<file path="src/rtl/bg_mem_sched.sv">
// bg_mem_sched
//   Scheduler/arbiter for the single-port background image memory.
//   Active video: issues one scaled display read address per pixel clock,
//   derived from incremental texel counters (no multiply/divide).
//   Blanking: grants a background loader write access, except during the
//   last GUARD cycles of each line so the first display read of the next
//   line can never collide with a write.
//
// Ports
//   clk, rst_n          pixel clock, synchronous active-low reset
//   hcount, vcount      VGA timing position
//   hblnk, vblnk        VGA blanking flags
//   mem_addr/we/wdata   registered memory port (read or write)
//   pix_valid           registered, mem_addr is an in-range display read
//   ld_valid/addr/data  loader write request
//   ld_ready            combinational grant
//   ld_err              one-cycle pulse for an accepted out-of-range write
//
// Loader handshake: a write transfers in every cycle where
// ld_valid && ld_ready. While ld_ready is low the loader holds ld_valid,
// ld_addr and ld_data stable. ld_ready depends only on timing inputs and
// rst_n, never on ld_valid.
module bg_mem_sched #(
  parameter int IMAGE_WIDTH  = 64,
  parameter int IMAGE_HEIGHT = 48,
  parameter int SCALE        = 13,
  parameter int ADDR_W       = 12,
  parameter int H_TOTAL      = 1056,
  parameter int GUARD        = 2
) (
  input  logic              clk,
  input  logic              rst_n,
  input  logic [10:0]       hcount,
  input  logic [10:0]       vcount,
  input  logic              hblnk,
  input  logic              vblnk,
  output logic [ADDR_W-1:0] mem_addr,
  output logic              mem_we,
  output logic [11:0]       mem_wdata,
  output logic              pix_valid,
  input  logic              ld_valid,
  input  logic [ADDR_W-1:0] ld_addr,
  input  logic [11:0]       ld_data,
  output logic              ld_ready,
  output logic              ld_err
);

  localparam int XS_W = (SCALE > 1) ? $clog2(SCALE) : 1;
  localparam logic [XS_W-1:0]   SUB_LAST = XS_W'(SCALE - 1);
  localparam logic [10:0]       WR_END   = 11'(H_TOTAL - GUARD);
  localparam logic [10:0]       IW_L     = 11'(IMAGE_WIDTH);
  localparam logic [10:0]       IH_L     = 11'(IMAGE_HEIGHT);
  localparam logic [ADDR_W-1:0] IW_A     = ADDR_W'(IMAGE_WIDTH);
  localparam logic [ADDR_W:0]   NPIX_L   = (ADDR_W + 1)'(IMAGE_WIDTH * IMAGE_HEIGHT);

  typedef enum logic [1:0] {
    S_DISP     = 2'd0,
    S_BLANK_WR = 2'd1,
    S_GUARD    = 2'd2
  } state_e;

  state_e state_d, state_q;

  logic [XS_W-1:0]   x_sub_q, y_sub_q;
  logic [10:0]       x_idx_q, y_idx_q;
  logic [ADDR_W-1:0] row_base_q;

  logic              ld_fire, ld_in_range, hblnk_rise, rd_in_range;
  logic [ADDR_W-1:0] rd_addr;

  // vcount is not needed: vertical position is tracked by counting lines.
  logic unused_vcount;
  assign unused_vcount = ^vcount;

  // State follows the current timing inputs every cycle.
  always_comb begin
    state_d = S_DISP;
    if (hblnk || vblnk) begin
      state_d = (hcount < WR_END) ? S_BLANK_WR : S_GUARD;
    end
  end

  assign ld_ready    = rst_n && (state_d == S_BLANK_WR);
  assign ld_fire     = ld_valid && ld_ready;
  assign ld_in_range = {1'b0, ld_addr} < NPIX_L;
  // Active video is always followed directly by hblnk within a line, so
  // "last cycle was DISP and hblnk is now high" marks the end of a line.
  assign hblnk_rise  = hblnk && (state_q == S_DISP);
  assign rd_in_range = (x_idx_q < IW_L) && (y_idx_q < IH_L);
  assign rd_addr     = row_base_q + ADDR_W'(x_idx_q);

  always_ff @(posedge clk) begin
    if (!rst_n) begin
      state_q    <= S_DISP;
      mem_addr   <= '0;
      mem_we     <= 1'b0;
      mem_wdata  <= '0;
      pix_valid  <= 1'b0;
      ld_err     <= 1'b0;
      x_sub_q    <= '0;
      x_idx_q    <= '0;
      y_sub_q    <= '0;
      y_idx_q    <= '0;
      row_base_q <= '0;
    end else begin
      state_q   <= state_d;
      mem_we    <= 1'b0;
      pix_valid <= 1'b0;
      ld_err    <= 1'b0;

      case (state_d)
        S_DISP: begin
          pix_valid <= rd_in_range;
          mem_addr  <= rd_in_range ? rd_addr : '0;
          if (x_sub_q == SUB_LAST) begin
            x_sub_q <= '0;
            x_idx_q <= x_idx_q + 11'd1;
          end else begin
            x_sub_q <= x_sub_q + 1'b1;
          end
        end
        S_BLANK_WR: begin
          if (ld_fire) begin
            if (ld_in_range) begin
              mem_we    <= 1'b1;
              mem_addr  <= ld_addr;
              mem_wdata <= ld_data;
            end else begin
              // Consumed but dropped; the loader is told via ld_err.
              ld_err <= 1'b1;
            end
          end
        end
        default: ;
      endcase

      if (hblnk_rise) begin
        x_sub_q <= '0;
        x_idx_q <= '0;
      end

      if (vblnk) begin
        y_sub_q    <= '0;
        y_idx_q    <= '0;
        row_base_q <= '0;
      end else if (hblnk_rise) begin
        if (y_sub_q == SUB_LAST) begin
          y_sub_q    <= '0;
          y_idx_q    <= y_idx_q + 11'd1;
          row_base_q <= row_base_q + IW_A;
        end else begin
          y_sub_q <= y_sub_q + 1'b1;
        end
      end
    end
  end

endmodule
</file>
<file path="config.mk">
export PLATFORM = ihp-sg13g2
export DESIGN_NAME = bg_mem_sched
export DESIGN_NICKNAME = d
export VERILOG_FILES = /design/src/rtl/bg_mem_sched.sv
export SDC_FILE = /design/constraint.sdc
export NUM_CORES = 1
export LEC_CHECK = 0
export BUFFER_PORTS_ARGS = -buffer_cell sg13g2_buf_4
export CAP_MARGIN = 20
export CORE_MARGIN = 20
export CORE_UTILIZATION = 55
export CTS_CLUSTER_SIZE = 8
export DETAILED_ROUTE_END_ITERATION = 7
export PLACE_DENSITY_LB_ADDON = 0.3
export SLEW_MARGIN = 25
export SYNTH_ARGS = -nofsm -noshare
export SYNTH_HDL_FRONTEND = slang
export SYNTH_SLANG_ARGS = --single-unit
</file>
<file path="constraint.sdc">
create_clock -name clk -period 2.7 [get_ports clk]
set_input_delay 0.54 -clock clk [delete_from_list [all_inputs] [get_ports clk]]
set_output_delay 0.54 -clock clk [all_outputs]
set_load 0.05 [all_outputs]
</file>
==> results of run 1 <==
-- kinds of logic (layout without fill, tap and decap cells) --
group / after synthesis / in the layout / share of synthesized area
and+or+nand+nor: 164 / 164 / 0.239
muxes: 2 / 2 / 0.00589
DFF: 65 / 65 / 0.516
AOI/OAI and AO/OA: 64 / 64 / 0.108
xor gates and xnor gates: 35 / 35 / 0.0824
buffers and inverters: 44 / 144 / 0.0468
other: 1 / 65 / 0.00118
-- per-stage QoR --
stage               total power, W  instance area, µm²
finish                     0.00222                8070
global route               0.00229                8070
CTS                        0.00223                8070
detailed placement         0.00149                7590
global placement           0.00149                7590
floorplan                  0.00142                6630
-- synthesized netlist by cell type, types with 9 or more instances --
| cell | count | share of area |
|---|---|---|
| xnor2_1 | 9 | 0.021 |
| nand4_1 | 13 | 0.023 |
| buf_1 | 16 | 0.019 |
| a21oi_1 | 20 | 0.029 |
| inv_1 | 24 | 0.021 |
| o21ai_1 | 25 | 0.037 |
| and2_1 | 10 | 0.015 |
| nand2b_1 | 16 | 0.024 |
| nor2_1 | 43 | 0.051 |
| a221oi_1 | 13 | 0.031 |
| dfrbpq_1 | 65 | 0.52 |
| xor2_1 | 26 | 0.061 |
| nand3_1 | 14 | 0.021 |
| nand2_1 | 32 | 0.038 |
-- layout make-up --
| cell class | count | area, µm² | area share |
|---|---|---|---|
| clock buffers | 17 | 392 | 0.0486 |
| repair buffers | 88 | 1120 | 0.139 |
| multi-input cells | 265 | 2690 | 0.333 |
| flip-flops and latches | 65 | 3180 | 0.395 |
| clock inverters | 15 | 81.6 | 0.0101 |
| tie cells | 65 | 472 | 0.0585 |
| inverters | 24 | 131 | 0.0162 |
-- tightest hold or removal path, delay by kind of cell, from the launching register on --
| kind | cells | cell delay [ns] |
|---|---|---|
| flops | 1 | 0.18 |
| compound gates | 1 | 0.05 |
| simple gates | 1 | 0.04 |
-- placed cells by master (no fill, tap or decap), drive strengths merged --
cell / synthesis / layout
a21o: 3 / 3
and3: 1 / 1
nand2: 32 / 32
or4: 1 / 1
xnor2: 9 / 9
nand3: 14 / 14
nor4: 8 / 8
or3: 5 / 5
nand2b: 16 / 16
nor3: 9 / 9
o21ai: 25 / 25
a221oi: 13 / 13
and2: 10 / 10
nor2: 43 / 43
and4: 5 / 5
inv: 24 / 39
nor2b: 1 / 1
xor2: 26 / 26
a21oi: 20 / 20
dfrbpq: 65 / 65
nand4: 13 / 13
a22oi: 3 / 3
mux2: 2 / 2
or2: 6 / 6
tiehi: 1 / 65
buf: 20 / 105
-- power groups by stage --
stage,registers (W),clock network [W],logic (W)
after CTS,0.00133,0.000756,0.000143
after detailed placement,0.00135,0,0.000142
final,0.00133,0.000745,0.000143
after floorplan,0.00137,0,0.0000512
after global placement,0.00135,0,0.000140
after global routing,0.00134,0.000803,0.000156
-- final timing paths --
path | start | endpoint | slack [ns] | depth (start not counted)
hold / removal | mem_wdata[4]$_SDFFE_PN0P_ | mem_wdata[4]$_SDFFE_PN0P_ | 0.31 | 2
hold reg to reg | mem_wdata[4]$_SDFFE_PN0P_ | mem_wdata[4]$_SDFFE_PN0P_ | 0.31 | 2
setup / recovery | hcount[8] | ld_ready | 0.73 | 6
setup reg to reg | x_idx_q[6]$_SDFFE_PP0P_ | mem_addr[0]$_SDFFE_PN0P_ | 1.25 | 6
-- per-layer routing --
layer   share of wire  GRT usage  wire length, µm  vias up
Metal3           0.42      0.113             4860       88
Metal2           0.56      0.212             6480     1310
Metal4          0.026   0.000433              297        2
Metal5        0.00043          0                5        -
Metal1              -          -                -     1589
-- sequential cells by signal, indices dropped and copies added, names as in the netlist, 2 cells and up --
| name | cells |
|---|---|
| row_base_q | 6 |
| mem_wdata | 12 |
| state_q | 2 |
| y_idx_q | 11 |
| mem_addr | 12 |
| x_idx_q | 11 |
| x_sub_q | 4 |
| y_sub_q | 4 |
==> flow_summary.toml, run 1 <==
[route]
drt-pass1-iter-count = 5
wl_per_cell_um = 21.6
drt_iter0_drc = 207
vias = 2989
drcViolationCount = 0
wirelength_mm = 11.6
avgViaCountPerCell = 5.55
final_antenna_net_count = 0

[cells_and_area]
fillCellCount = 467
final_cells = 539
drive_gt1_frac = 0.161
antennaDiodeCount = 0
fin_util = 0.748
final_nets = 577
area_delta_synth_final_pct = 30.8

[floorplanning]
chipWidth_um = 146
dieArea_um2 = 21300
row_count = 27
initial_core_util = 0.572
fp.dieH_um = 146
core-area_um2 = 10800
io_pins = 79
taps = 0

[timing]
max_slew.worst_pin.slew_ns = 0.377
min_period_over_period = 0.729
slew-limit-headroom = 0.850
hold_ws_ns = 0.305
drv_fanout = 1
setup_viol = 0
max_freq_mhz = 508
hold_viol = 0
setup_ws_ns = 0.731
skew_ns = 0.00427
slew_violations = 0
layout_min_cycle_time_ns = 1.97
rsz0062_at_grt = "no"
setup-tns-final_ns = 0

[global_routing]
antenna_found_initial = 0
grt_pass1_vias = 2936
grt_remaining_overflow = 0
groute.usage.overall = 0.0781
grt_pass1_wl_mm = 18.7
grt_max_degree = 17

[outcome]
violations = "max-fanout violations"
status = "complete, but fails checks"

[worst_setup_path]
critPathMaxStageDelay_ns = 0.26
worst-path-buf-inv = 2
timing_worst_setup_path_type = "primary input to output port"
end_kind = "output port"
path_max_fanout = 3
path_cells = "buf_4, or4_1, nor4_1, nor2_1, nor2_1, buf_4"
critical_path.top_delay_family = "simple AND/OR/NAND/NOR gates"
start_kind = "primary input"
critPathSlowestCell = "nor4_1"
required_ns = 2.16
crit_arrival_ns = 1.43

[placed_design]
dp.cells = 507
gp_congestion = 0.526
dp_slack_ns = 0.734
portBuffers = 66
dp_hpwl_mm = 9.13

[synth]
synth_cell_types = 30
ys.flop_type = "dfrbpq_1"
syn_area_um2 = 6170
synthCells = 375
avgSynthCellArea_um2 = 16.4
seq_area_frac_synth = 0.516
yosys_warnings = 1
synth-seq-cells = 65

[pwr]
switching_share = 0.168
vdd_ir_drop_max_uv = 3700
p_leak_nw = 221
switchingPower_w = 0.000374
powerDensity_nw_per_um2 = 276
p_int_w = 0.00185
power.share.sequential = 0.600
power_frac_comb = 0.065
clockPowerShare = 0.335

[cts]
clk_pin_slew_ns = 0.03
htreeDepth = 4
cts_hold_buf = 0
postCtsSetupRepairBufs = 0
cts_tree = "done"
numClockSinks = 65
cts_buffer_depth = 2
cts_resized = 0
cts_buffers = 17
clock_latency_ns = 0.34
root_buffer = "buf_4"

[flow_run]
max-cap-violations = 0

[min_path]
hold_class = "register to register"
Note: power is estimated with default switching activity, not from simulation.
==> run 2: changes to the inputs <==
Settings changed: CORE_UTILIZATION 55 to 50.
Clock period 2.7 ns to 1.6 ns, I/O delays scaled along.
==> run 2 against run 1 <==
  * The flow still finishes with violations (max-fanout violations)
  * Core utilization shrank 5.4 points
  * Critical path depth is the same
  * Worst setup slack lost 0.62 ns
  * Power grew 69%
==> flow_summary.toml, run 2 (same netlist as run 1, synthesis figures left out) <==
[route]
dr_wl_metal3_mm = 4.98
drt_iter0_drc = 163
wl_metal4_um = 351
wirelength_mm = 11.8
wl_per_cell_um = 21.4
final_antenna_net_count = 0
drcViolationCount = 0
metal2_length_mm = 6.45
drt-pass1-iter-count = 4
avgViaCountPerCell = 5.52
top_layer = "Metal4"
vias = 3038

[timing]
slew_violations = 0
max_slew.worst_pin.slew_ns = 0.278
hold_viol = 0
slew-limit-headroom = 0.889
rsz0062_at_grt = "no"
setup_viol = 0
skew_ns = 0.00357
setup-tns-final_ns = 0
min_period_over_period = 0.933
hold_ws_ns = 0.160
drv_fanout = 1
layout_min_cycle_time_ns = 1.49
max_freq_mhz = 670

[global_routing]
grt_max_degree = 17
grt_pass1_wl_mm = 18.6
grt_remaining_overflow = 0
antenna_found_initial = 0
grt_pass1_vias = 3054
groute.usage.overall = 0.0730

[placed_design]
postPlaceCellArea_um2 = 7680
portBuffers = 66
gp_congestion = 0.453
dp_hpwl_mm = 9.42

[outcome]
status = "complete, but fails checks"
violations = "max-fanout violations"

[worst_setup_path]
critPathMaxStageDelay_ns = 0.23
start_kind = "primary input"
end_kind = "output port"
path_cells = "buf_4, or4_1, nor4_1, nor2_1, nor2_1, buf_4"
path_max_fanout = 3
required_ns = 1.28
crit_arrival_ns = 1.17
critPathSlowestCell = "nor4_1"
timing_worst_setup_path_type = "primary input to output port"

[cts]
postCtsSetupRepairBufs = 0
cts_hold_buf = 0
htreeDepth = 4
cts_buffer_depth = 2
clock_latency_ns = 0.33
clk_pin_slew_ns = 0.03
cts_buffers = 17
cts_resized = 0
cts_tree = "done"
root_buffer = "buf_4"
numClockSinks = 65

[cells_and_area]
drive_gt1_frac = 0.165
antennaDiodeCount = 0
final_area_um2 = 8150
area_delta_synth_final_pct = 32.2
final_nets = 588
final_cell_mix = "buf_4 (67), dfrbpq_1 (65), tiehi (65), nor2_1 (43), inv_1 (39)"
biggestRegsByFlops = "mem_addr (12), mem_wdata (12)"
final_common_cell = "buf_4"

[floorplanning]
fp.dieH_um = 151
initial_core_util = 0.525
core-area_um2 = 11700
taps = 0
chipWidth_um = 151
io_pins = 79
dieArea_um2 = 22800
row_count = 28

[flow_run]
max-cap-violations = 0

[min_path]
hold_class = "primary input to register"

[pwr]
p_leak_nw = 273
powerDensity_nw_per_um2 = 460
vdd_ir_drop_max_uv = 8160
total_power_w = 0.00375
## run 2: cell types whose count changed in the layout (fill, tap and decap cells not counted)
cell and change:
buf_1 +7, buf_2 +4
## run 2: path summary, 6_finish.rpt
path	end	cells after the start	startpoint	slack, ns
setup / recovery	ld_ready	6	hcount[8]	0.11
hold / removal	ld_err$_SDFF_PN0_	3	ld_valid	0.16
setup reg to reg	mem_addr[3]$_SDFFE_PN0P_	6	x_idx_q[6]$_SDFFE_PP0P_	0.23
hold reg to reg	mem_wdata[10]$_SDFFE_PN0P_	2	mem_wdata[10]$_SDFFE_PN0P_	0.31
## run 2: per-layer routing
metal	global-route usage	vias to the layer above
Metal1	-	1610
Metal2	0.191	1364
Metal3	0.110	64
Metal4	0.00102	0
Metal5	0	-
## run 2: cell type report
cell class / instances / area, µm²
multi-input cells: 265 / 2690
repair buffers: 99 / 1210
clock inverters: 15 / 81.6
clock buffers: 17 / 392
tie cells: 65 / 472
fillers: 567 / 3580
flip-flops and latches: 65 / 3180
inverters: 24 / 131
## run 2: stage by stage
| step | setup slack [ns] | std cells | util |
|---|---|---|---|
| floorplan | 0.113 | 439 | - |
| global placement | 0.0821 | 518 | 0.654 |
| detailed placement | 0.0398 | 518 | 0.654 |
| CTS | 0.0959 | 550 | 0.695 |
| global route | 0.00884 | 550 | 0.695 |
| finish | 0.108 | 550 | 0.695 |
## run 2: power breakdown
group / switching (W) / internal, W
registers: 0.0000131 / 0.00224
clock network: 0.000470 / 0.000780
logic: 0.000142 / 0.000105
total: 0.000625 / 0.00312
## run 2: critical path: cells and delay by family
kind / cells / cell delay, ns
buf+inv: 2 / 0.20
simple gates: 4 / 0.66
==> run 3: changes to the inputs <==
Settings changed: CORE_ASPECT_RATIO set to 0.5.
==> run 3 against run 2 <==
  * The flow still finishes with violations (max-fanout violations)
  * Core utilization grew 2.7 points
  * Cell count is the same
  * Die area grew 2.4%
  * Clock-buffer cell count is the same
  * Clock power grew 71%
  * Sequential power is essentially flat
  * Sequential share of layout area shrank 1.8 points
  * Flip-flop and latch count is the same
  * Global-route usage grew 0.24 points
  * Via count shrank 2.1%
  * Critical path type unchanged
  * Largest cell class unchanged
==> flow_summary.toml, run 3 (same netlist as run 1, synthesis figures left out) <==
[outcome]
status = "complete, but fails checks"
violations = "max-fanout violations"

[timing]
setup_viol = 0
skew_ns = 0.00682
max_slew.worst_pin.slew_ns = 0.281
hold_viol = 0
layout_min_cycle_time_ns = 1.42
max_freq_mhz = 704
setup_ws_ns = 0.179
setup-tns-final_ns = 0
slew_violations = 0
slew-limit-headroom = 0.888
rsz0062_at_grt = "no"
drv_fanout = 1
min_period_over_period = 0.888
hold_ws_ns = 0.194

[worst_setup_path]
critPathSlowestCell = "or4_1"
start_kind = "primary input"
path_max_fanout = 3
path_cells = "buf_4, or4_1, nor4_1, nor2_1, nor2_1, buf_4"
end_kind = "output port"
worstReg2RegEnd = "mem_addr[2]$_SDFFE_PN0P_"
crit_arrival_ns = 1.10
reg2reg_depth = 6
timing_worst_setup_path_type = "primary input to output port"
r2r-start = "y_idx_q[7]$_SDFFE_PP0P_"
regToRegSetupSlack_ns = 0.19
required_ns = 1.28
critPathMaxStageDelay_ns = 0.21

[global_routing]
grt_max_degree = 17
grt_pass1_wl_mm = 19.9
grt_remaining_overflow = 0
antenna_found_initial = 0
groute.usage.overall = 0.0754
grt_pass1_vias = 3082

[floorplanning]
row_count = 20
io_pins = 79
dieArea_um2 = 23400
taps = 0
chipWidth_um = 197
initial_core_util = 0.521
fp.dieH_um = 119
core-area_um2 = 11800

[cts]
htreeDepth = 4
root_buffer = "buf_8"
cts_buffer_depth = 2
numClockSinks = 65
cts_hold_buf = 0
cts_resized = 0
clock_latency_ns = 0.30
clk_pin_slew_ns = 0.03
postCtsSetupRepairBufs = 0
cts_tree = "done"
cts_buffers = 17

[flow_run]
max-cap-violations = 0

[cells_and_area]
final_nets = 588
drive_gt1_frac = 0.171
antennaDiodeCount = 0
final_cell_mix = "buf_4 (70), dfrbpq_1 (65), tiehi (65), nor2_1 (43), inv_1 (39)"
fin_util = 0.722
biggestRegsByFlops = "mem_addr (12), mem_wdata (12)"
area_delta_synth_final_pct = 38.5
final_common_cell = "buf_4"

[route]
drt_iter0_drc = 136
wirelength_mm = 12.5
dr_wl_metal3_mm = 5.11
metal2_length_mm = 7.00
wl_per_cell_um = 22.6
avgViaCountPerCell = 5.41
wl_metal4_um = 346
vias = 2975
drcViolationCount = 0
drt-pass1-iter-count = 4
final_antenna_net_count = 0

[min_path]
hold_depth = 3
hold_class = "primary input to register"
whs_endpoint = "mem_wdata[7]$_SDFFE_PN0P_"
min_from = "ld_data[7]"

[pwr]
p_leak_nw = 269
powerDensity_nw_per_um2 = 545
vdd_ir_drop_max_uv = 6380

[placed_design]
dp_hpwl_mm = 9.08
gp_congestion = 0.512
portBuffers = 66
dp_slack_ns = 0.122
==> run 3: cell types whose count changed in the layout (fill, tap and decap cells not counted) <==
cell / previous run / this run
buf_2: 5 / 4
buf_8: 16 / 1
buf_1: 28 / 25
buf_16: 0 / 16
buf_4: 67 / 70
==> run 3: final cells by class <==
class | count | area, µm²
clock buffers | 17 | 749
clock inverters | 15 | 81.6
fillers | 535 | 3290
inverters | 24 | 131
multi-input cells | 265 | 2690
flip-flops and latches | 65 | 3180
tie cells | 65 | 472
repair buffers | 99 | 1230
==> run 3: power breakdown <==
group	internal [W]	switching (W)	total (W)
Clock	0.00152	0.000621	0.00214
Sequential	0.00224	0.0000133	0.00225
Combinational	0.000108	0.000146	0.000255
Total	0.00387	0.000780	0.00465
==> run 3: critical path: cells and delay by family <==
family | cells | cell delay, ns
simple gates | 4 | 0.58
buf+inv | 2 | 0.20
==> run 3: through the flow <==
stage                     total power (W)  instance area (µm²)  std cells
after floorplan                   0.00240                 6630        439
after global placement            0.00252                 7710        518
after detailed placement          0.00252                 7710        518
after CTS                         0.00468                 8540        550
after global routing              0.00477                 8540        550
final                             0.00465                 8540        550
==> run 3: metal layers <==
layer   vias to the layer above  GRT usage  share of wire
Metal4                        0          0          0.028
Metal5                        -          0              0
Metal2                     1312      0.205           0.56
Metal3                       53      0.109           0.41
Metal1                     1610          -              -
==> run 3: worst max-delay path by stage <==
stage | start | endpoint | slack (ns) | cells past startpoint
after global routing | y_idx_q[7]$_SDFFE_PP0P_ | mem_addr[0]$_SDFFE_PN0P_ | 0.03 | 6
after detailed placement | hcount[8] | mem_wdata[2]$_SDFFE_PN0P_ | 0.12 | 8
final | hcount[8] | ld_ready | 0.18 | 6
after CTS | hcount[8] | ld_ready | 0.19 | 6
after global placement | hcount[8] | mem_wdata[1]$_SDFFE_PN0P_ | 0.10 | 8
after floorplan | hcount[8] | ld_ready | 0.11 | 4
